This run uses the ASAP7 PDK with modified .lib files. The gates' delay, capacitance and power values were changed, so the results differ from those of the original ASAP7. The other PDK files (.lef, .gds, wire RC) are unchanged.

--- config.mk ---
export PLATFORM = asap7
export DESIGN_NAME = muldiv_unit
export DESIGN_NICKNAME = d
export VERILOG_FILES = /design/src/rtl/mips_pkg.sv /design/src/rtl/muldiv_step.sv /design/src/rtl/muldiv_unit.sv
export SDC_FILE = /design/constraint.sdc
export NUM_CORES = 1
export LEC_CHECK = 0
export ABC_AREA = 1
export BUFFER_PORTS_ARGS = -buffer_cell BUFx2_ASAP7_75t_R
export CORE_MARGIN = 2.5
export CORE_UTILIZATION = 65
export CORNER = WC
export DETAILED_ROUTE_END_ITERATION = 12
export PLACE_DENSITY = 0.86
export SLEW_MARGIN = 20
export SYNTH_ARGS = -nofsm -noshare
export SYNTH_HDL_FRONTEND = slang
export SYNTH_SLANG_ARGS = --single-unit
export WC_NLDM_LIB_FILES = /design/modified/asap7sc7p5t_AO_RVT_SS_nldm_211120.lib /design/modified/asap7sc7p5t_INVBUF_RVT_SS_nldm_220122.lib /design/modified/asap7sc7p5t_OA_RVT_SS_nldm_211120.lib /design/modified/asap7sc7p5t_SIMPLE_RVT_SS_nldm_211120.lib /design/modified/asap7sc7p5t_SEQ_RVT_SS_nldm_220123.lib
--- constraint.sdc ---
# times in ps, capacitances in fF
create_clock -name clock -period 2930 [get_ports clock]
set_input_delay 146.5 -clock clock [delete_from_list [all_inputs] [get_ports clock]]
set_output_delay 146.5 -clock clock [all_outputs]
set_load 2 [all_outputs]
--- src/rtl/mips_pkg.sv ---
// Shared definitions for the MIPS core: mul/div op codes, mul/div FSM encoding
// and the fixed result constants of the mul/div unit.
package mips_pkg;

    localparam logic [1:0] OP_MULT  = 2'd0;
    localparam logic [1:0] OP_MULTU = 2'd1;
    localparam logic [1:0] OP_DIV   = 2'd2;
    localparam logic [1:0] OP_DIVU  = 2'd3;

    typedef enum logic [1:0] {
        ST_IDLE = 2'd0,
        ST_RUN  = 2'd1,
        ST_FIX  = 2'd2
    } md_state_t;

    // LO value written for any divide by zero (HI keeps the original dividend)
    localparam logic [31:0] DIV_ZERO_LO = 32'hFFFF_FFFF;

endpackage

--- src/rtl/muldiv_step.sv ---
// One iteration of the mul/div datapath on a 2*WIDTH accumulator:
// shift-add multiply or restoring shift-subtract divide.
module muldiv_step #(
    parameter int WIDTH = 32
) (
    input  logic               is_div,
    input  logic [2*WIDTH-1:0] acc,
    input  logic [WIDTH-1:0]   opnd,
    output logic [2*WIDTH-1:0] acc_next
);

    logic [WIDTH:0] sum_s;
    logic [WIDTH:0] rem_sh_s;
    logic [WIDTH:0] diff_s;

    // Multiply: {partial, multiplier} shifts right with carry.
    // Divide: {remainder, dividend} shifts left, quotient bits enter at the bottom.
    always_comb begin
        sum_s    = {1'b0, acc[2*WIDTH-1:WIDTH]} + (acc[0] ? {1'b0, opnd} : {(WIDTH+1){1'b0}});
        rem_sh_s = {acc[2*WIDTH-1:WIDTH], acc[WIDTH-1]};
        diff_s   = rem_sh_s - {1'b0, opnd};
        if (is_div) begin
            if (!diff_s[WIDTH]) begin
                acc_next = {diff_s[WIDTH-1:0], acc[WIDTH-2:0], 1'b1};
            end else begin
                acc_next = {rem_sh_s[WIDTH-1:0], acc[WIDTH-2:0], 1'b0};
            end
        end else begin
            acc_next = {sum_s, acc[WIDTH-1:1]};
        end
    end

endmodule

--- src/rtl/muldiv_unit.sv ---
// Iterative MULT/MULTU/DIV/DIVU unit holding the architectural HI/LO registers.
// Operates on magnitudes for WIDTH steps, then applies signs in a final FIX cycle.
module muldiv_unit
    import mips_pkg::*;
#(
    parameter int WIDTH = 32,
    parameter int CNT_W = 5
) (
    input  logic             clock,
    input  logic             reset,
    input  logic             start,
    input  logic [1:0]       op,
    input  logic [WIDTH-1:0] a,
    input  logic [WIDTH-1:0] b,
    input  logic             hi_we,
    input  logic             lo_we,
    input  logic [WIDTH-1:0] wdata,
    output logic             busy,
    output logic             done,
    output logic [WIDTH-1:0] hi,
    output logic [WIDTH-1:0] lo
);

    localparam logic [CNT_W-1:0] LAST_CNT = CNT_W'(WIDTH - 1);

    md_state_t          state_r;
    logic [CNT_W-1:0]   cnt_r;
    logic [2*WIDTH-1:0] acc_r;
    logic [WIDTH-1:0]   opnd_r;
    logic [WIDTH-1:0]   a_orig_r;
    logic               is_div_r;
    logic               neg_res_r;
    logic               neg_rem_r;
    logic               dz_r;
    logic               busy_r;
    logic               done_r;
    logic [WIDTH-1:0]   hi_r;
    logic [WIDTH-1:0]   lo_r;

    logic               is_div_s;
    logic               a_neg_s;
    logic               b_neg_s;
    logic [WIDTH-1:0]   a_mag_s;
    logic [WIDTH-1:0]   b_mag_s;
    logic [2*WIDTH-1:0] acc_next_s;
    logic [2*WIDTH-1:0] prod_s;
    logic [WIDTH-1:0]   quo_s;
    logic [WIDTH-1:0]   rem_s;
    logic [WIDTH-1:0]   hi_res_s;
    logic [WIDTH-1:0]   lo_res_s;

    assign busy = busy_r;
    assign done = done_r;
    assign hi   = hi_r;
    assign lo   = lo_r;

    // Operand decode: op type and operand magnitudes for the signed ops
    always_comb begin
        is_div_s = (op == OP_DIV) || (op == OP_DIVU);
        a_neg_s  = ((op == OP_MULT) || (op == OP_DIV)) && a[WIDTH-1];
        b_neg_s  = ((op == OP_MULT) || (op == OP_DIV)) && b[WIDTH-1];
        a_mag_s  = a_neg_s ? (~a + WIDTH'(1)) : a;
        b_mag_s  = b_neg_s ? (~b + WIDTH'(1)) : b;
    end

    muldiv_step #(.WIDTH(WIDTH)) u_step (
        .is_div   (is_div_r),
        .acc      (acc_r),
        .opnd     (opnd_r),
        .acc_next (acc_next_s)
    );

    // Sign fix-up and final HI/LO selection, consumed in the FIX state
    always_comb begin
        if (neg_res_r) begin
            prod_s = ~acc_r + (2*WIDTH)'(1);
            quo_s  = ~acc_r[WIDTH-1:0] + WIDTH'(1);
        end else begin
            prod_s = acc_r;
            quo_s  = acc_r[WIDTH-1:0];
        end
        if (neg_rem_r) begin
            rem_s = ~acc_r[2*WIDTH-1:WIDTH] + WIDTH'(1);
        end else begin
            rem_s = acc_r[2*WIDTH-1:WIDTH];
        end
        if (!is_div_r) begin
            hi_res_s = prod_s[2*WIDTH-1:WIDTH];
            lo_res_s = prod_s[WIDTH-1:0];
        end else if (dz_r) begin
            hi_res_s = a_orig_r;
            lo_res_s = WIDTH'(DIV_ZERO_LO);
        end else begin
            hi_res_s = rem_s;
            lo_res_s = quo_s;
        end
    end

    // Control FSM with counter, operand latches and HI/LO registers
    always_ff @(posedge clock or posedge reset) begin
        if (reset) begin
            state_r   <= ST_IDLE;
            cnt_r     <= {CNT_W{1'b0}};
            acc_r     <= {(2*WIDTH){1'b0}};
            opnd_r    <= {WIDTH{1'b0}};
            a_orig_r  <= {WIDTH{1'b0}};
            is_div_r  <= 1'b0;
            neg_res_r <= 1'b0;
            neg_rem_r <= 1'b0;
            dz_r      <= 1'b0;
            busy_r    <= 1'b0;
            done_r    <= 1'b0;
            hi_r      <= {WIDTH{1'b0}};
            lo_r      <= {WIDTH{1'b0}};
        end else begin
            done_r <= 1'b0;
            case (state_r)
                ST_IDLE: begin
                    if (hi_we) hi_r <= wdata;
                    if (lo_we) lo_r <= wdata;
                    if (start) begin
                        // Multiplier or dividend sits in the low half; the other operand is held aside
                        acc_r     <= {{WIDTH{1'b0}}, (is_div_s ? a_mag_s : b_mag_s)};
                        opnd_r    <= is_div_s ? b_mag_s : a_mag_s;
                        a_orig_r  <= a;
                        is_div_r  <= is_div_s;
                        neg_res_r <= a_neg_s ^ b_neg_s;
                        neg_rem_r <= a_neg_s;
                        dz_r      <= is_div_s && (b == {WIDTH{1'b0}});
                        cnt_r     <= {CNT_W{1'b0}};
                        busy_r    <= 1'b1;
                        state_r   <= ST_RUN;
                    end
                end
                ST_RUN: begin
                    acc_r <= acc_next_s;
                    cnt_r <= cnt_r + CNT_W'(1);
                    if (cnt_r == LAST_CNT) state_r <= ST_FIX;
                end
                ST_FIX: begin
                    hi_r    <= hi_res_s;
                    lo_r    <= lo_res_s;
                    done_r  <= 1'b1;
                    busy_r  <= 1'b0;
                    state_r <= ST_IDLE;
                end
                default: begin
                    busy_r  <= 1'b0;
                    state_r <= ST_IDLE;
                end
            endcase
        end
    end

endmodule
--- asap7_excerpts/config.mk ---
# Some lines of asap7/config.mk
# The design's config.mk overrides what is set with ?=.
export DONT_USE_CELLS          = *x1p*_ASAP7* *xp*_ASAP7*
export DONT_USE_CELLS          += SDF* ICG*
export MIN_ROUTING_LAYER       ?= M2
export MIN_CLK_ROUTING_LAYER   ?= M4
export MAX_ROUTING_LAYER       ?= M7
--- asap7_excerpts/tech.lef ---
# Some lines of asap7/lef/asap7_tech_1x_201209.lef
LAYER M1
  TYPE ROUTING ;
  DIRECTION VERTICAL ;
  PITCH 0.036 ;
  WIDTH 0.018 ;
END M1
LAYER M2
  TYPE ROUTING ;
  DIRECTION HORIZONTAL ;
  WIDTH 0.018 ;
  PITCH 0.045 0.036 ;
END M2
LAYER M3
  TYPE ROUTING ;
  DIRECTION VERTICAL ;
  PITCH 0.036 ;
  WIDTH 0.018 ;
END M3
LAYER M4
  TYPE ROUTING ;
  DIRECTION HORIZONTAL ;
  PITCH 0.048 ;
  WIDTH 0.024 ;
END M4
LAYER M5
  TYPE ROUTING ;
  DIRECTION VERTICAL ;
  PITCH 0.048 ;
  WIDTH 0.024 ;
END M5
LAYER M6
  TYPE ROUTING ;
  DIRECTION HORIZONTAL ;
  PITCH 0.064 ;
  WIDTH 0.032 ;
END M6
LAYER M7
  TYPE ROUTING ;
  DIRECTION VERTICAL ;
  PITCH 0.064 ;
  WIDTH 0.032 ;
  TYPE ROUTING ;
  DIRECTION VERTICAL ;
END M7
# Some lines of asap7/lef/asap7sc7p5t_28_R_1x_220121a.lef
SITE asap7sc7p5t
  CLASS CORE ;
  SIZE 0.054 BY 0.270 ;
END asap7sc7p5t
--- asap7_excerpts/setRC.tcl ---
# Some lines of asap7/setRC.tcl
# kohm/um and fF/um, for estimates until the routed wires are extracted.
set_layer_rc -layer M2 -resistance 4.62311E-02 -capacitance 1.84542E-01
set_layer_rc -layer M3 -resistance 3.63251E-02 -capacitance 1.53955E-01
set_layer_rc -layer M4 -resistance 2.03083E-02 -capacitance 1.89434E-01
set_layer_rc -layer M5 -resistance 1.93005E-02 -capacitance 1.71593E-01
set_layer_rc -layer M6 -resistance 1.18619E-02 -capacitance 1.76146E-01
set_layer_rc -layer M7 -resistance 1.25311E-02 -capacitance 1.47030E-01
set_wire_rc -signal -resistance 3.23151E-02 -capacitance 1.73323E-01
set_wire_rc -clock -resistance 5.13971E-02 -capacitance 1.44549E-01
--- asap7_excerpts/modified/cells.lib ---
/* modified .lib (not the original values) */
/* Excerpt of the modified library that the flow read. It holds, for a selection of cell families,
   the type with the most total area after synthesis (run 1). It also covers part of the worst setup
   path after synthesis (run 1). Some of that path's arcs have their delay table, with only the
   index points near the path's slews and loads. Of an arc's conditions, only those that set its
   delay on the path are kept. Further tables are examples, with their first few index points only.
   All files have the units and conditions of the first. Other cells, attributes and tables are
   omitted. */
/* /design/modified/asap7sc7p5t_AO_RVT_SS_nldm_211120.lib (modified) */
library (asap7sc7p5t_AO_RVT_SS_nldm_211120) {
  delay_model : table_lookup;
  capacitive_load_unit (1,ff);
  leakage_power_unit : "1pW";
  time_unit : "1ps";
  voltage_unit : "1V";
  input_threshold_pct_fall : 50;
  input_threshold_pct_rise : 50;
  nom_voltage : 0.63;
  output_threshold_pct_fall : 50;
  output_threshold_pct_rise : 50;
  slew_lower_threshold_pct_fall : 10;
  slew_lower_threshold_pct_rise : 10;
  slew_upper_threshold_pct_fall : 90;
  slew_upper_threshold_pct_rise : 90;
  lu_table_template (delay_template_7x7_x1) {
    variable_1 : input_net_transition;
    variable_2 : total_output_net_capacitance;
  }
  cell (AO21x1_ASAP7_75t_R) {
    area : 0.08748;
    leakage_power () {
      value : 1340.28;
    }
    pin (Y) {
      direction : output;
      function : "(A1 * A2) + (B)";
      timing () {
        related_pin : "A1";
        timing_sense : positive_unate;
        timing_type : combinational;
        cell_rise (delay_template_7x7_x1) {
          index_1 ("5, 10, 20");
          index_2 ("0.72, 1.44");
          values ( \
            "37.0409, 44.923", \
            "38.9364, 46.8231", \
            "42.6025, 50.4378" \
          );
        }
      }
    }
    pin (A1) {
      direction : input;
      capacitance : 0.545376;
    }
    pin (A2) {
      direction : input;
      capacitance : 0.559947;
    }
    pin (B) {
      direction : input;
      capacitance : 0.560889;
    }
  }
}
/* /design/modified/asap7sc7p5t_INVBUF_RVT_SS_nldm_220122.lib (modified) */
library (asap7sc7p5t_INVBUF_RVT_SS_nldm_211120) {
  lu_table_template (delay_template_7x7_x1) {
    variable_1 : input_net_transition;
    variable_2 : total_output_net_capacitance;
  }
  cell (BUFx2_ASAP7_75t_R) {
    area : 0.0729;
    leakage_power () {
      value : 1301.27;
    }
    pin (Y) {
      direction : output;
      function : "A";
    }
    pin (A) {
      direction : input;
      capacitance : 0.531825;
    }
  }
  cell (BUFx6f_ASAP7_75t_R) {
    area : 0.1458;
    pin (Y) {
      direction : output;
      function : "A";
      timing () {
        related_pin : "A";
        timing_sense : positive_unate;
        timing_type : combinational;
        cell_rise (delay_template_7x7_x1) {
          index_1 ("20, 40, 80");
          index_2 ("2.88, 5.76, 11.52");
          values ( \
            "33.6565, 38.502, 47.098", \
            "42.1563, 46.971, 55.6908", \
            "54.1325, 59.1981, 68.0418" \
          );
        }
      }
    }
    pin (A) {
      direction : input;
      capacitance : 1.1752;
    }
  }
  cell (INVx1_ASAP7_75t_R) {
    area : 0.04374;
    leakage_power () {
      value : 466.724;
    }
    pin (Y) {
      direction : output;
      function : "!A";
      timing () {
        related_pin : "A";
        timing_sense : negative_unate;
        timing_type : combinational;
        cell_rise (delay_template_7x7_x1) {
          index_1 ("20, 40, 80");
          index_2 ("1.44, 2.88");
          values ( \
            "17.2248, 25.2114", \
            "23.0705, 31.739", \
            "30.9613, 42.9346" \
          );
        }
      }
    }
    pin (A) {
      direction : input;
      capacitance : 0.64243;
    }
  }
}
/* /design/modified/asap7sc7p5t_OA_RVT_SS_nldm_211120.lib (modified) */
library (asap7sc7p5t_OA_RVT_SS_nldm_211120) {
  lu_table_template (delay_template_7x7_x1) {
    variable_1 : input_net_transition;
    variable_2 : total_output_net_capacitance;
  }
  power_lut_template (power_template_7x7_x1) {
    variable_1 : input_transition_time;
    variable_2 : total_output_net_capacitance;
  }
  cell (OAI21x1_ASAP7_75t_R) {
    area : 0.11664;
    leakage_power () {
      value : 1947.39;
    }
    pin (Y) {
      direction : output;
      function : "(!A1 * !A2) + (!B)";
      timing () {
        related_pin : "A2";
        timing_sense : negative_unate;
        timing_type : combinational;
        cell_rise (delay_template_7x7_x1) {
          index_1 ("20, 40");
          index_2 ("0.72, 1.44");
          values ( \
            "21.7499, 27.0918", \
            "26.4684, 32.5095" \
          );
        }
      }
      internal_power () {
        related_pin : "B";
        when : "(!A1 * A2)";
        rise_power (power_template_7x7_x1) {
          index_1 ("5, 10, 20");
          index_2 ("0.72, 1.44, 2.88");
          values ( \
            "0.234282, 0.237213, 0.239785", \
            "0.230117, 0.233042, 0.23719", \
            "0.224501, 0.228442, 0.231205" \
          );
        }
      }
    }
    pin (A1) {
      direction : input;
      capacitance : 1.00768;
    }
    pin (A2) {
      direction : input;
      capacitance : 0.85688;
    }
    pin (B) {
      direction : input;
      capacitance : 1.14421;
    }
  }
}
/* /design/modified/asap7sc7p5t_SIMPLE_RVT_SS_nldm_211120.lib (modified) */
library (asap7sc7p5t_SIMPLE_RVT_SS_nldm_211120) {
  lu_table_template (delay_template_7x7_x1) {
    variable_1 : input_net_transition;
    variable_2 : total_output_net_capacitance;
  }
  power_lut_template (power_template_7x7_x1) {
    variable_1 : input_transition_time;
    variable_2 : total_output_net_capacitance;
  }
  cell (AND3x1_ASAP7_75t_R) {
    area : 0.08748;
    leakage_power () {
      value : 1809.36;
    }
    pin (Y) {
      direction : output;
      function : "(A * B * C)";
      timing () {
        related_pin : "A";
        timing_sense : positive_unate;
        timing_type : combinational;
        cell_rise (delay_template_7x7_x1) {
          index_1 ("5, 10, 20");
          index_2 ("0.72, 1.44, 2.88");
          values ( \
            "31.7157, 37.4853, 47.4946", \
            "32.9129, 38.6485, 48.6864", \
            "35.6571, 41.4095, 51.4404" \
          );
        }
      }
    }
    pin (A) {
      direction : input;
      capacitance : 0.581588;
    }
    pin (B) {
      direction : input;
      capacitance : 0.541801;
    }
    pin (C) {
      direction : input;
      capacitance : 0.540964;
    }
  }
  cell (FAx1_ASAP7_75t_R) {
    area : 0.20412;
    pin (CON) {
      direction : output;
      function : "(!A * !B) + (!A * !CI) + (!B * !CI)";
      timing () {
        related_pin : "CI";
        timing_sense : negative_unate;
        timing_type : combinational;
        when : "(!A * B)";
        cell_rise (delay_template_7x7_x1) {
          index_1 ("40, 80");
          index_2 ("1.44, 2.88, 5.76");
          values ( \
            "39.4586, 55.1005, 85.6178", \
            "49.9181, 65.3933, 96.2011" \
          );
        }
      }
    }
    pin (SN) {
      direction : output;
      function : "(A * B * !CI) + (A * !B * CI) + (!A * B * CI) + (!A * !B * !CI)";
    }
    pin (A) {
      direction : input;
      capacitance : 1.79912;
    }
    pin (B) {
      direction : input;
      capacitance : 1.96855;
    }
    pin (CI) {
      direction : input;
      capacitance : 1.49383;
    }
  }
  cell (MAJx2_ASAP7_75t_R) {
    area : 0.13122;
    leakage_power () {
      value : 3094.25;
    }
    pin (Y) {
      direction : output;
      function : "(A * B) + (A * C) + (B * C)";
    }
    pin (A) {
      direction : input;
      capacitance : 0.594792;
    }
    pin (B) {
      direction : input;
      capacitance : 1.11947;
    }
    pin (C) {
      direction : input;
      capacitance : 0.944404;
    }
  }
  cell (NAND2x1_ASAP7_75t_R) {
    area : 0.08748;
    leakage_power () {
      value : 887.313;
    }
    pin (Y) {
      direction : output;
      function : "(!A) + (!B)";
      timing () {
        related_pin : "B";
        timing_sense : negative_unate;
        timing_type : combinational;
        cell_fall (delay_template_7x7_x1) {
          index_1 ("20, 40");
          index_2 ("1.44, 2.88");
          values ( \
            "17.6676, 24.1462", \
            "23.1136, 31.2036" \
          );
        }
      }
      internal_power () {
        related_pin : "B";
        rise_power (power_template_7x7_x1) {
          index_1 ("5, 10, 20");
          index_2 ("0.72, 1.44");
          values ( \
            "0.145544, 0.150096", \
            "0.139566, 0.145267", \
            "0.134925, 0.138" \
          );
        }
      }
    }
    pin (A) {
      direction : input;
      capacitance : 0.795413;
    }
    pin (B) {
      direction : input;
      capacitance : 0.795022;
    }
  }
  cell (NOR2x1_ASAP7_75t_R) {
    area : 0.08748;
    leakage_power () {
      value : 1014.4;
    }
    pin (Y) {
      direction : output;
      function : "(!A * !B)";
      timing () {
        related_pin : "B";
        timing_sense : negative_unate;
        timing_type : combinational;
        cell_fall (delay_template_7x7_x1) {
          index_1 ("20, 40, 80, 160");
          index_2 ("0.72, 1.44, 2.88");
          values ( \
            "18.242, 22.7516, 31.1618", \
            "24.3053, 30.446, 40.037", \
            "32.9148, 41.5604, 54.7223", \
            "45.3577, 57.1505, 75.6979" \
          );
        }
      }
    }
    pin (A) {
      direction : input;
      capacitance : 0.73336;
    }
    pin (B) {
      direction : input;
      capacitance : 0.74541;
    }
  }
  cell (OR3x1_ASAP7_75t_R) {
    area : 0.08748;
    leakage_power () {
      value : 1261.83;
    }
    pin (Y) {
      direction : output;
      function : "(A) + (B) + (C)";
      timing () {
        related_pin : "A";
        timing_sense : positive_unate;
        timing_type : combinational;
        cell_rise (delay_template_7x7_x1) {
          index_1 ("5, 10, 20");
          index_2 ("0.72, 1.44, 2.88");
          values ( \
            "25.7961, 32.3311, 44.8537", \
            "28.1346, 34.7018, 47.2834", \
            "32.7984, 39.3307, 51.7693" \
          );
        }
      }
    }
    pin (A) {
      direction : input;
      capacitance : 0.483278;
    }
    pin (B) {
      direction : input;
      capacitance : 0.449595;
    }
    pin (C) {
      direction : input;
      capacitance : 0.450053;
    }
  }
  cell (TIEHIx1_ASAP7_75t_R) {
    area : 0.04374;
    leakage_power () {
      value : 1.30908;
    }
    pin (H) {
      direction : output;
      function : "1";
    }
  }
  cell (XOR2x2_ASAP7_75t_R) {
    area : 0.16038;
    leakage_power () {
      value : 2600.31;
    }
    pin (Y) {
      direction : output;
      function : "(A * !B) + (!A * B)";
      timing () {
        related_pin : "A";
        timing_sense : positive_unate;
        timing_type : combinational;
        when : "!B";
        cell_rise (delay_template_7x7_x1) {
          index_1 ("5, 10, 20");
          index_2 ("1.44, 2.88");
          values ( \
            "41.1437, 48.7484", \
            "42.9579, 50.5464", \
            "46.0831, 53.6713" \
          );
        }
      }
    }
    pin (A) {
      direction : input;
      capacitance : 0.923508;
    }
    pin (B) {
      direction : input;
      capacitance : 0.98226;
    }
  }
}
/* /design/modified/asap7sc7p5t_SEQ_RVT_SS_nldm_220123.lib (modified) */
library (asap7sc7p5t_SEQ_RVT_SS_nldm_220123) {
  lu_table_template (delay_template_7x7) {
    variable_1 : input_net_transition;
    variable_2 : total_output_net_capacitance;
  }
  power_lut_template (passive_power_template_7x1) {
    variable_1 : input_transition_time;
  }
  cell (DFFASRHQNx1_ASAP7_75t_R) {
    area : 0.37908;
    leakage_power () {
      value : 5005.49;
    }
    pin (QN) {
      direction : output;
      function : "IQN";
      timing () {
        related_pin : "CLK";
        timing_sense : non_unate;
        timing_type : rising_edge;
        cell_fall (delay_template_7x7) {
          index_1 ("5, 10, 20");
          index_2 ("1.44, 2.88, 5.76");
          values ( \
            "95.0803, 110.128, 131.911", \
            "97.0447, 112.095, 133.863", \
            "100.943, 115.999, 137.777" \
          );
        }
      }
    }
    pin (CLK) {
      direction : input;
      capacitance : 0.529458;
      internal_power () {
        when : "(!D * !RESETN * !SETN * !QN)";
        rise_power (passive_power_template_7x1) {
          index_1 ("5, 10, 20");
          values ( \
            "0.188919, 0.187519, 0.185303" \
          );
        }
      }
    }
    pin (D) {
      direction : input;
      capacitance : 0.643929;
    }
    pin (RESETN) {
      direction : input;
      capacitance : 0.858911;
    }
    pin (SETN) {
      direction : input;
      capacitance : 1.25222;
    }
    ff (IQN,IQNN) {
      clear : "!SETN";
      clocked_on : "CLK";
      next_state : "!D";
      preset : "!RESETN";
    }
  }
}
(results with the modified .lib)
Word level (Yosys, flattened, before mapping)
Index checks and enable logic that the tools add are counted.
{ "word_totals": {"regBits": 205, "latch_bits": 0, "ramBits": 0, "mem_bits_ro": 0, "in_bits": 103, "out_inout_bits": 66, "mem_count": 0} }
{ "classes": {"n_addsub": 8, "n_mul": 0, "div": 0, "order_cmp": 0, "eq_ne": 9, "shifts": 0, "mux": 28, "bitwise_logic": 7, "reduce_logical": 16} }
{ "op_table": {"columns": ["operator", "count"], "rows": [
  ["$mux W32", 13],
  ["$mux W64", 4],
  ["$add A32 B1 Y32 const B", 4],
  ["$not A32 Y32", 4],
  ["$pmux W32 S2", 2],
  ["$pmux W64 S2", 1],
  ["$add A64 B1 Y64 const B", 1],
  ["$not A64 Y64", 1],
  ["$add A32 B33 Y33", 1],
  ["$sub A33 B32 Y33", 1],
  ["$logic_not A32 Y1", 1],
  ["$reduce_and A2 Y1", 6],
  ["$pmux W5 S2", 1],
  ["$ne A2 B2 Y1 const B", 4],
  ["$eq A2 B2 Y1 const B", 3],
  ["$add A5 B1 Y5 const B", 1],
  ["$eq A5 B5 Y1 const B", 1],
  ["$mux W5", 1],
  ["$logic_not A2 Y1", 2],
  ["$mux W2", 2],
  ["$pmux W2 S2", 1],
  ["$reduce_bool A2 Y1", 2],
  ["$logic_and A1 B1 Y1", 3],
  ["$eq A2 B1 Y1 const B", 1],
  ["5 further kinds", 7]
]} }

Logic depth before layout (Yosys ltp)
Gate-level depths: netlist (run 1).
{ "logic_depth": {"word_depth": 7, "depth_mapped": 21, "ltp_nobuf": 19} }

Modules after synthesis
A second synthesis (run 1) with hierarchy kept.
{ "unflattened": {"hier_cells": 3610, "hier_area_um2": 382.696} }
{ "modules_own_cells": {"columns": ["module", "instances", "cells_per_inst", "area_per_inst_um2", "seq_area_each_um2"], "rows": [
  ["muldiv_unit", 1, 2289, 264.044, 77.711],
  ["muldiv_step", 1, 1321, 118.652, 0.000]
]} }

Worst setup path after synthesis (run 1)
Ideal clock, no wire load.
{ "synth_path": {"path_kind": "register to register", "start": "reg acc_r[31]", "end": "reg acc_r[49]", "arrival_ps": 672.3, "required_ps": 2891.3, "slack_ps": 2219.0, "stages_incl_launch_ff": 19, "path_buffers": 1, "synth_period_minus_slack_ps": 711.0, "cell_sequence": "DFFASRHQNx1 -> INVx1 -> NOR2x1 -> FAx1 -> OAI21x1 -> NAND2x1 -> NAND2x1 -> NOR2x2 -> OAI21x1 -> NAND2x2 -> NAND2x2 -> NAND2x2 -> NAND2x2 -> NAND2x2 -> BUFx6f -> OAI21x1 -> OAI21x1 -> NAND2x1 -> NAND2x2"} }
{ "synth_via": {"elab_chain_len": 4} }
{ "synth_lines": {"columns": ["element", "line", "rtl"], "rows": [
  ["start: declaration", "muldiv_unit.sv:28", "logic [2*WIDTH-1:0] acc_r;"],
  ["start signal: assignment", "muldiv_unit.sv:104", "acc_r <= {(2*WIDTH){1'b0}};"],
  ["start signal: assignment", "muldiv_unit.sv:123", "acc_r <= {{WIDTH{1'b0}}, (is_div_s ? a_mag_s : b_mag_s)};"],
  ["start signal: assignment", "muldiv_unit.sv:136", "acc_r <= acc_next_s;"],
  ["$sub A33 B32 Y33", "muldiv_step.sv:21", "diff_s = rem_sh_s - {1'b0, opnd};"],
  ["$mux W64", "muldiv_step.sv:23", "if (!diff_s[WIDTH]) begin"],
  ["$mux W64", "muldiv_step.sv:22", "if (is_div) begin"],
  ["$pmux W64 S2", "muldiv_unit.sv:117", "case (state_r)"]
]} }
No other way between the ends.
A chain may end at the register's enable or synchronous reset.

Worst setup path after layout (run 1)
{ "layout_path": {"start": "reg acc_r[33]", "end": "reg acc_r[34]"} }
{ "layout_via": {"elab_chain_len": 4} }
{ "layout_lines": {"columns": ["element", "line"], "rows": [
  ["$sub A33 B32 Y33", "muldiv_step.sv:21"],
  ["$mux W64", "muldiv_step.sv:23"],
  ["$mux W64 (*)", "muldiv_step.sv:22"],
  ["$pmux W64 S2 (*)", "muldiv_unit.sv:117"]
]} }
Mark *: on every way between the ends. The rest lies on a longest branch, timed or not.

Use of the excerpt's cells after synthesis (run 1)
{ "synth_cell_usage": {"columns": ["cell", "count", "total_area_um2"], "rows": [
  ["DFFASRHQNx1", 205, 77.711],
  ["NAND2x1", 743, 64.998],
  ["OAI21x1", 416, 48.522],
  ["INVx1", 721, 31.537],
  ["AO21x1", 272, 23.795],
  ["NOR2x1", 218, 19.071],
  ["XOR2x2", 98, 15.717],
  ["BUFx2", 125, 9.112],
  ["AND3x1", 96, 8.398],
  ["MAJx2", 36, 4.724],
  ["BUFx6f", 19, 2.770],
  ["OR3x1", 25, 2.187],
  ["FAx1", 2, 0.408],
  ["TIEHIx1", 1, 0.044],
  ["types not in the excerpt (28)", 547, 69.838],
  ["total", 3524, 378.832]
]} }

Slew, load and delay along the worst setup path after synthesis (run 1)
Ideal clock, no wire load.
{ "synth_launch": {"path_kind": "register to register", "launch_clk_at_ps": 0.0} }
{ "synth_path_arcs": {"columns": ["cell", "pins", "edges", "input_slew_ps", "load_fF", "cell_delay_ps"], "rows": [
  ["DFFASRHQNx1", "CLK -> QN", "rise -> fall", 0.0, 4.36, 119.4],
  ["INVx1", "A -> Y", "fall -> rise", 78.4, 2.29, 37.6],
  ["NOR2x1", "B -> Y", "rise -> fall", 45.3, 2.23, 37.4],
  ["FAx1", "CI -> CON", "fall -> rise", 49.1, 1.79, 45.6],
  ["OAI21x1", "B -> Y", "rise -> fall", 73.0, 1.59, 38.5],
  ["NAND2x1", "B -> Y", "fall -> rise", 42.0, 0.79, 24.6],
  ["NAND2x1", "B -> Y", "rise -> fall", 26.6, 2.42, 24.3],
  ["NOR2x2", "B -> Y", "fall -> rise", 32.4, 2.46, 27.5],
  ["OAI21x1", "A2 -> Y", "rise -> fall", 35.1, 1.64, 26.0],
  ["NAND2x2", "B -> Y", "fall -> rise", 33.0, 3.29, 29.1],
  ["NAND2x2", "B -> Y", "rise -> fall", 35.0, 3.71, 24.2],
  ["NAND2x2", "B -> Y", "fall -> rise", 27.9, 3.29, 27.2],
  ["NAND2x2", "B -> Y", "rise -> fall", 35.2, 3.71, 24.2],
  ["NAND2x2", "B -> Y", "fall -> rise", 28.1, 7.43, 41.3],
  ["BUFx6f", "A -> Y", "rise -> rise", 68.2, 8.51, 59.8],
  ["OAI21x1", "A2 -> Y", "rise -> fall", 36.0, 0.86, 21.6],
  ["OAI21x1", "A2 -> Y", "fall -> rise", 29.9, 0.79, 24.7],
  ["NAND2x1", "B -> Y", "rise -> fall", 32.5, 1.64, 22.1],
  ["NAND2x2", "B -> Y", "fall -> rise", 27.7, 0.64, 17.2]
]} }
{ "synth_path_end": {"arrival_ps": 672.3, "required_ps": 2891.3, "slack_ps": 2219.0} }

(results with the modified .lib)
==> flow_summary.yaml, run 1 <==
die:
  core_um2: 572
  dieHeight_um: 29.1
  die_area_um2: 849
  ioPinCount: 169
  initial_utilization_pct: 66.2
  die_w_um: 29.1
  rows: 88
clock_network:
  root_buffer: "BUFx8"
  postCtsSetupRepairBufs: 0
  clock_sinks: 205
  cts_tree: "built"
  clkLatencyLatePin_ps: 173
  ctsHoldBuffers: 0
  htree_levels: 1
  cts_buffer_depth: 3
  ctsResizeCount: 0
  clk_pin_slew_ps: 35
  cts_buffers: 15
synthesis:
  ys_ff_latch: 205
  synthArstFlopShare_pct: 100
  syn_area_per_cell_um2: 0.108
  ys_seq_area_share_pct: 20.5
  ys_top_cells_by_area: "DFFASRHQNx1, NAND2x1, OAI21x1"
  yosysUniqueCellTypes: 42
  synth_top_cell_by_area: "DFFASRHQNx1"
  synth_top_flop_cell: "DFFASRHQNx1"
  synth_area_um2: 379
  ys_warn_count: 1
  postSynthCellCount: 3524
  synth_top_area_share_pct: 20.5
sta:
  tns_ps: 0
  maxSlewHeadroom_pct: 21.2
  min_period_ps: 952
  fin_crit_sh_pct: 32.5
  hold_viol_final: 0
  fmax_ghz: 1.05
  drv_slew: 0
  tightest_slew_ps: 252
  setup_ws_ps: 1978
  rsz0062_at_grt: "false"
  setup_viol: 0
  finClkSkew_ps: 20.0
  holdWs_ps: 20.6
worst_setup_path:
  rrSetupSlack_ps: 1978
  crit_slowest_cell: "DFFASRHQNx1"
  cp.depth: 15
  cp.arrival_ps: 1075
  crit_buf_inv: 2
  end_kind: "register"
  crit_chain: "INVx1, NAND2x1, AND2x2, NAND2x1, NAND2x1, NOR2x2, OAI21x1, NAND2x2, NAND2x2, NAND3x1, NAND2x2, BUFx2, AND3x1, OAI21x1, OAI21x1"
  start_kind: "register"
  slowest_delay_ps: 180
  critical_path.top_delay_family: "simple AND/OR/NAND/NOR gates"
  crit_fanout: 20
  reg2regPathDepth: 15
  crit_required_ps: 3052
  critPathKind: "reg2reg"
global_route:
  grt_pass1_wl_um: 15500
  grt_pass1_vias: 26500
  grt_max_degree: 70
  grt_overflow: 0
  grt_usage_pct: 14.4
final_layout:
  syn2layout_area_growth_pct: 6.66
  fin_cells: 3995
  final_area_um2: 404
  final_util_pct: 70.6
  drive_above_1_share_pct: 17.0
  antenna_cells: 0
  nets: 3915
power:
  switching_power_mw: 0.486
  vdd_ir_drop_max_mv: 0.786
  internal_power_mw: 0.337
  p_seq_share_pct: 18.2
  fin_total_pwr_mw: 0.826
  swShare_pct: 58.8
  power_frac_comb_pct: 76.1
  clockPowerShare_pct: 5.7
  leakagePower_nw: 3420
  powerDensity_nw_per_um2: 2040
hold_path:
  hp-class: "in2reg"
  holdPathStages: 2
route:
  routedWlPerCell_um: 2.67
  ant_nets: 0
  via_count: 31000
  drtIter0Drc: 689
  vias_per_cell: 7.75
  dr.pass1.iters: 4
  drc: 0
  drt_wl_total_um: 10700
place:
  hpwl_um: 8800
  place_area_um2: 395
  gp_congestion: 0.677
  place_inst: 3957
  port-buffer-count: 168
  dp_slack_ps: 2001
run:
  maxCapViolations: 0
outcome:
  status: "completed"
-- synthesized netlist by cell type, types with 7 or more instances --
library cell	count
DFFASRHQNx1	205
NOR3x1	16
XOR2x2	98
NAND3x1	153
AO22x1	8
AND3x1	96
INVx1	721
OR3x1	25
AND2x2	86
OA21x2	77
BUFx2	125
AO221x1	7
MAJx2	36
AO32x1	20
INVx2	10
AO21x1	272
OAI22x1	29
BUFx3	12
NOR2x1	218
NAND2x2	26
AOI21x1	7
BUFx6f	19
NAND2x1	743
AND4x1	26
XNOR2x2	25
OAI21x1	416
-- logic make-up (layout without fill, tap and decap cells) --
family	count (synthesis)	after routing	share of synthesized area [%]
AOI/OAI and AO/OA	839	839	23.8
xor gates and xnor gates	129	129	5.48
adders and majority gates	38	38	1.35
buffers and inverters	903	994	12.5
DFF	205	205	20.5
other	1	205	0.0115
and+or+nand+nor	1409	1409	36.4
-- registers in the layout, summed over array words and instances (netlist names), 2 cells and up --
signal    count
opnd_r       32
hi           32
acc_r        64
state_r       2
lo           32
cnt_r         5
a_orig_r     32
-- power by group through the flow --
| stage | Clock (mW) | Combinational, mW | Sequential, mW |
|---|---|---|---|
| floorplan | 0 | 0.542 | 0.129 |
| global placement | 0 | 0.607 | 0.150 |
| detailed placement | 0 | 0.614 | 0.150 |
| CTS | 0.0463 | 0.616 | 0.149 |
| global route | 0.0482 | 0.654 | 0.151 |
| finish | 0.0467 | 0.629 | 0.150 |
-- per-layer routing --
layer  vias up  share of wire (%)  global-route usage (%)  wire, um
M1       11400                  -                       -         -
M2       16200                 30                    31.9      3200
M3        3050                 45                    27.3      4820
M4         299                 20                    7.64      2160
M5          18                4.4                    3.78       467
M6           4               0.11                  0.0427        12
M7           -              0.047                  0.0196         5
-- worst paths after layout --
path / from / endpoint
worst max-delay path: acc_r[33] / acc_r[34]
worst min-delay path: a[8] / a_orig_r[8]
worst max register to register: acc_r[33] / acc_r[34]
worst min register to register: lo[9] / lo[9]
max in group asynchronous: reset / a_orig_r[10]
min in group asynchronous: reset / lo[25]
-- layout make-up --
type                            instances  area [um2]
Clock buffer                           17        4.71
Clock inverter                          9        1.56
Fill cell                            3077         168
Inverter                              737        32.9
Multi-Input combinational cell       2415         254
Sequential cell                       205        77.7
Tap cell                              176        5.13
Tie cell                              205        8.97
Timing Repair Buffer                  231        19.3
-- placed cells by master (no fill, tap or decap), types with 5 or more instances in the layout --
cell type,count
OA21x2,77
INVx1,711
OAI21x1,416
XOR2x2,98
BUFx2,204
AO22x1,8
OR2x2,6
AND2x2,86
BUFx6f,9
OR3x1,25
INVx3,8
INVx2,15
NOR2x1,218
AOI21x1,7
INVx4,6
OR4x1,6
AO221x1,7
MAJx2,36
BUFx16f,15
DFFASRHQNx1,205
AO32x1,20
AND4x1,26
NOR3x1,16
NAND2x1,743
AO21x1,270
BUFx3,7
XNOR2x1,6
BUFx12,5
TIEHIx1,205
XNOR2x2,25
NAND2x2,26
NAND3x1,153
OAI22x1,29
AND3x1,96
No activity file was read; power rests on OpenSTA's default activity.
==> run 2: changes to the inputs <==
Settings changed: ABC_AREA 1 to 0, CORE_UTILIZATION 65 to 62, PLACE_DENSITY 0.86 to 0.83.
Clock period 2930 ps to 970 ps, I/O delays scaled along.
(results with the modified .lib)
==> run 2 against run 1 <==
  * Register-to-register slack worse by 2000 ps
  * Design area down 13%
  * Die area down 10%
  * Power rose to 2.7 times the previous value
  * Hold slack worse by 18 ps
  * Critical path type unchanged
==> flow_summary.yaml, run 2 <==
place:
  dp_slack_ps: -26.1
  port-buffer-count: 168
  gp_congestion: 0.661
  hpwl_um: 7170
hold_path:
  hp-start: "wdata[0]"
  hold_end: "hi[0]"
  holdPathStages: 5
  hp-class: "in2reg"
sta:
  tns_ps: 0
  finClkSkew_ps: 17.2
  fmax_ghz: 1.04
  setup_ws_ps: 10.4
  hold_viol_final: 0
  fin_crit_sh_pct: 98.9
  setup_viol: 0
  drv_slew: 0
  min_period_ps: 960
  maxSlewHeadroom_pct: 21.4
  holdWs_ps: 2.97
  rsz0062_at_grt: "true"
  tightest_slew_ps: 252
clock_network:
  root_buffer: "BUFx8"
  cts_tree: "built"
  htree_levels: 1
  cts_buffer_depth: 3
  cts_buffers: 14
  clock_sinks: 205
  clk_pin_slew_ps: 33
  clkLatencyLatePin_ps: 169
worst_setup_path:
  critPathKind: "reg2reg"
  crit_fanout: 6
  reg2reg_to: "acc_r[63]"
  crit_start: "acc_r[0]"
  reg2regPathDepth: 13
  start_kind: "register"
  cp.arrival_ps: 1082
  rrSetupSlack_ps: 10
  reg2reg_from: "acc_r[0]"
  crit_required_ps: 1092
  end_kind: "register"
global_route:
  grt_usage_pct: 14.0
  grt_overflow: 0
  grt_max_degree: 71
  grt_pass1_vias: 22800
  grt_pass1_wl_um: 13600
final_layout:
  final_common_cell: "BUFx2"
  multiInputGateArea_um2: 215
  seqCellArea_um2: 77.7
  fillers: 2371
  antenna_cells: 0
  drive_above_1_share_pct: 46.1
  syn2layout_area_growth_pct: 11.6
  final_util_pct: 70.8
  nets: 3045
  final_cell_mix: "BUFx2, AO21x1, XNOR2x2"
  top_register: "acc_r"
  largest_reg_flops: 64
synthesis:
  syn_area_per_cell_um2: 0.125
  synth_common_cells: "AO21x1, XNOR2x2, DFFASRHQNx1, BUFx2, NAND2x1"
  synth_compound_area_share_pct: 29.0
  ys_ff_latch: 205
  ys_seq_area_share_pct: 24.6
  ys_top_cells_by_area: "DFFASRHQNx1, XNOR2x2, AO21x1"
  synth_top_area_share_pct: 24.6
  yosysUniqueCellTypes: 54
  ys_warn_count: 1
  synthArstFlopShare_pct: 100
  synth_area_um2: 316
  synth_fa_ha_area_share_pct: 1.87
  synth_top_flop_cell: "DFFASRHQNx1"
  postSynthCellCount: 2522
  synth_most_common_cell: "AO21x1"
  synth_top_cell_by_area: "DFFASRHQNx1"
  synth_xor_xnor_area_share_pct: 14.9
  synth_comb_area_leader: "compound AO/OA/AOI/OAI gates"
  yosys.area_share.simple_pct: 22.4
route:
  dr_wl_m3_um: 4430
  vias_per_cell: 8.71
  ant_nets: 0
  drt-m2-wl_um: 2860
  drtIter0Drc: 973
  routedWlPerCell_um: 3.03
  top_layer: "M6"
  drt_wl_total_um: 9440
  drc: 0
  dr_wl_m4_um: 1800
  via_count: 27100
  dr.pass1.iters: 5
die:
  initial_utilization_pct: 63.4
  ioPinCount: 169
  dieHeight_um: 27.6
  die_w_um: 27.6
  die_area_um2: 761
  core_um2: 499
  rows: 82
power:
  vdd_ir_drop_max_mv: 3.05
  leakagePower_nw: 3400
  powerDensity_nw_per_um2: 6350
run:
  maxCapViolations: 0
outcome:
  status: "completed"
## run 2: cell count changes after synthesis, sizes merged, moves of 48 or more
cell / previous run / this run
OA211: 3 / 131
NOR2: 222 / 136
AOI21: 7 / 55
OR2: 6 / 71
XNOR2: 31 / 234
NAND3: 153 / 5
OA21: 77 / 134
NAND2: 769 / 179
OAI21: 416 / 45
AND2: 86 / 174
INV: 737 / 177
## run 2: kinds of logic (layout without fill, tap and decap cells)
| kind of cell | Yosys count | in the layout |
|---|---|---|
| other | 1 | 205 |
| flip-flops | 205 | 205 |
| AND/OR/NAND/NOR | 785 | 785 |
| XOR/XNOR | 293 | 293 |
| adder cells (fa/ha/maj) | 44 | 44 |
| AO/OA/AOI/OAI | 815 | 815 |
| buffers and inverters | 379 | 601 |
## run 2: worst max-delay path: stages, from the launching register on
cell and delay (ps):
DFFASRHQNx1 109, BUFx6f 60, OR3x1 80, FAx1 53
INVx1 33, AO21x1 56, OA33x2 70, AO21x1 64
OA22x2 61, OAI22x1 50, AO21x1 71, AO21x1 75
AO221x1 68, AO32x1 61
## run 2: final cells by class
cell class | count | share of cell area [%]
sequential | 205 | 22.0
timing repair buffer | 400 | 9.17
multi-input combinational | 1937 | 61.1
clock inverter | 5 | 0.128
tap | 164 | 1.36
inverter | 177 | 2.24
tie | 205 | 2.54
clock buffer | 19 | 1.50
## run 2: per-stage QoR
stage	power (mW)	instances	instance area [um2]
after floorplan	1.79	2726	326
after global placement	2.02	2964	336
after detailed placement	2.05	2968	337
after CTS	2.19	3101	350
after global routing	2.30	3112	353
final	2.24	3112	353
## run 2: worst max-delay path by stage
stage                endpoint  cells past startpoint  slack (ps)
floorplan           acc_r[59]                     19        -119
global placement    acc_r[29]                     11         -23
detailed placement  acc_r[29]                     11         -26
CTS                 acc_r[59]                     11          15
global route        acc_r[63]                     13          -2
finish              acc_r[63]                     13          10
## run 2: timing repair
action / CTS / global route
resized for setup: 0 / 2
hold endpoints to repair: 151 / 0
setup buffers: 0 / 2
hold buffers: 109 / 0
setup endpoints to repair: 0 / 3
## run 2: routing by layer
| metal | up-vias | GRT usage (%) |
|---|---|---|
| M1 | 9395 | - |
| M2 | 14500 | 32.4 |
| M3 | 2975 | 27.6 |
| M4 | 269 | 5.61 |
| M5 | 8 | 2.84 |
| M6 | 0 | 0 |
| M7 | - | 0 |
## run 2: power by group
part	internal, mW	switching [mW]	total [mW]
sequential	0.308	0.143	0.452
combinational	0.766	0.882	1.65
clock	0.0506	0.0868	0.137
total	1.12	1.11	2.24
==> run 3: changes to the inputs <==
Settings changed: ABC_AREA 0 to default, CORE_UTILIZATION 62 to 63, CTS_BUF_LIST from default to BUFx4_ASAP7_75t_R BUFx8_ASAP7_75t_R, PLACE_DENSITY 0.83 to 0.84.
(results with the modified .lib)
==> run 3 against run 2 <==
  * Sequential share of layout area is 0.17 points lower
  * Utilization is 1.1 points higher
  * Register-to-register slack gained 4 ps
  * Critical path type unchanged
  * Critical endpoint is now acc_r[58]
  * Maximum frequency rose by 0.39%
==> flow_summary.yaml, run 3 (synthesized netlist as in run 2, its figures left out) <==
outcome:
  status: "completed"
power:
  fin_total_pwr_mw: 2.26
  switching_power_mw: 1.13
  internal_power_mw: 1.13
  p_seq_share_pct: 19.7
  powerDensity_nw_per_um2: 6350
  clockPowerShare_pct: 6.4
  vdd_ir_drop_max_mv: 3.26
  power_frac_comb_pct: 73.9
  leakagePower_nw: 3420
  swShare_pct: 49.9
worst_setup_path:
  crit_chain: "BUFx10, BUFx2, NOR2x1, AND2x2, AO32x1, AND4x1, AO211x2, AOI221x1, OA21x2, XNOR2x2, AO32x1, AO31x2"
  crit_fanout: 20
  crit_top_cell: "AO32x1"
  cp.arrival_ps: 1095
  crit_slowest_cell: "DFFASRHQNx1"
  start_kind: "register"
  crit_buf_inv: 2
  slowest_delay_ps: 134
  critPathKind: "reg2reg"
  critical_path.top_delay_family: "compound AO/OA/AOI/OAI gates"
  end_kind: "register"
  crit_required_ps: 1109
clock_network:
  htree_levels: 1
  root_buffer: "BUFx8"
  cts_buffer_depth: 3
  cts_tree: "built"
  ctsResizeCount: 0
  clkLatencyLatePin_ps: 178
  cts_buffers: 29
  clk_pin_slew_ps: 32
  clock_sinks: 205
run:
  maxCapViolations: 0
die:
  initial_utilization_pct: 63.9
  ioPinCount: 169
  die_w_um: 27.4
  core_um2: 495
  rows: 82
  dieHeight_um: 27.4
  die_area_um2: 751
route:
  vias_per_cell: 8.65
  drtIter0Drc: 1003
  ant_nets: 0
  routedWlPerCell_um: 3.02
  drt-m2-wl_um: 2850
  dr.pass1.iters: 4
  drt_wl_total_um: 9590
  dr_wl_m4_um: 1910
  dr_wl_m3_um: 4580
  via_count: 27400
  drc: 0
sta:
  tightest_slew_ps: 279
  min_period_ps: 956
  setup_ws_ps: 14.1
  fmax_ghz: 1.05
  drv_slew: 0
  hold_viol_final: 0
  setup_viol: 0
  rsz0062_at_grt: "false"
  fin_crit_sh_pct: 98.5
  finClkSkew_ps: 16.0
  maxSlewHeadroom_pct: 12.7
final_layout:
  nets: 3094
  top_register: "acc_r"
  antenna_cells: 0
  final_common_cell: "BUFx2"
  final_cell_mix: "BUFx2, AO21x1, XNOR2x2"
  drive_above_1_share_pct: 47.2
  largest_reg_flops: 64
  syn2layout_area_growth_pct: 12.5
global_route:
  grt.m3_usage_pct: 29.4
  m4_usage_pct: 6.80
  grt_usage_pct: 14.5
  grt_pass1_wl_um: 13900
  grt_pass1_vias: 23300
  grt_max_degree: 68
  grt-busiest-layer: "M2"
  grt_overflow: 0
  grt_util_m2_pct: 31.9
place:
  dp_slack_ps: 13.3
  hpwl_um: 7300
  port-buffer-count: 168
  gp_congestion: 0.655
hold_path:
  hp-class: "in2reg"
-- run 3: changes by cell type in the layout (fill, tap and decap cells not counted), moves of 4 or more --
cell and delta:
BUFx2 +37, BUFx3 -4, BUFx8 +26, BUFx5 +4, BUFx16f -14, BUFx4 +7, BUFx12f -5, INVx2 +6
-- run 3: what timing repair did --
action,CTS,global route
hold endpoints to repair,202,10
setup endpoints to repair,0,3
setup buffers,0,1
hold buffers,131,10
-- run 3: path summary, 6_finish.rpt --
path	cells after the start	slack (ps)	startpoint	endpoint
min reg2reg	2	114	a_orig_r[7]	a_orig_r[7]
max	12	14	acc_r[0]	acc_r[58]
max in group asynchronous	6	748	reset	acc_r[32]
min	5	2	wdata[9]	hi[9]
min in group asynchronous	5	7	reset	acc_r[55]
max reg2reg	12	14	acc_r[0]	acc_r[58]
-- run 3: final cells by class --
cell class                      count  area [um2]
Multi-Input combinational cell   1937         215
Fill cell                        2417         139
Sequential cell                   205        77.7
Timing Repair Buffer              434        34.1
Tie cell                          205        8.97
Inverter                          177        7.89
Clock buffer                       35        5.69
Tap cell                          164        4.78
Clock inverter                     14        1.04
-- run 3: per-layer routing --
metal  vias to the layer above  share of wire (%)
M6                           0              0.094
M3                        2969                 48
M2                       14700                 30
M4                         264                 20
M5                           8                2.6
M1                        9503                  -
M7                           -                  0
-- run 3: worst reg2reg max path, stage by stage (launching register included) --
cell,delay (ps)
DFFASRHQNx1,134
BUFx10,86
BUFx2,74
NOR2x1,38
AND2x2,40
AO32x1,71
AND4x1,55
AO211x2,76
AOI221x1,92
OA21x2,73
XNOR2x2,59
AO32x1,59
AO31x2,68
-- run 3: stage by stage --
step           cells  instance area, um2  utilization (%)  hold slack [ps]  setup TNS [ps]
2_1_floorplan   2726                 326                -             68.0            -879
3_5_place_dp    2975                 338             68.2             83.0               0
3_3_place_gp    2969                 336             67.9              108               0
5_1_grt         3171                 356             71.8            0.286               0
4_1_cts         3155                 354             71.5           0.0998               0
6_report        3171                 356             71.8             2.15               0
-- run 3: power by group through the flow --
stage	sequential (mW)	clock (mW)	combinational (mW)
finish	0.445	0.144	1.67
global route	0.449	0.149	1.72
CTS	0.438	0.142	1.63
detailed placement	0.442	0	1.61
global placement	0.442	0	1.59
floorplan	0.382	0	1.41
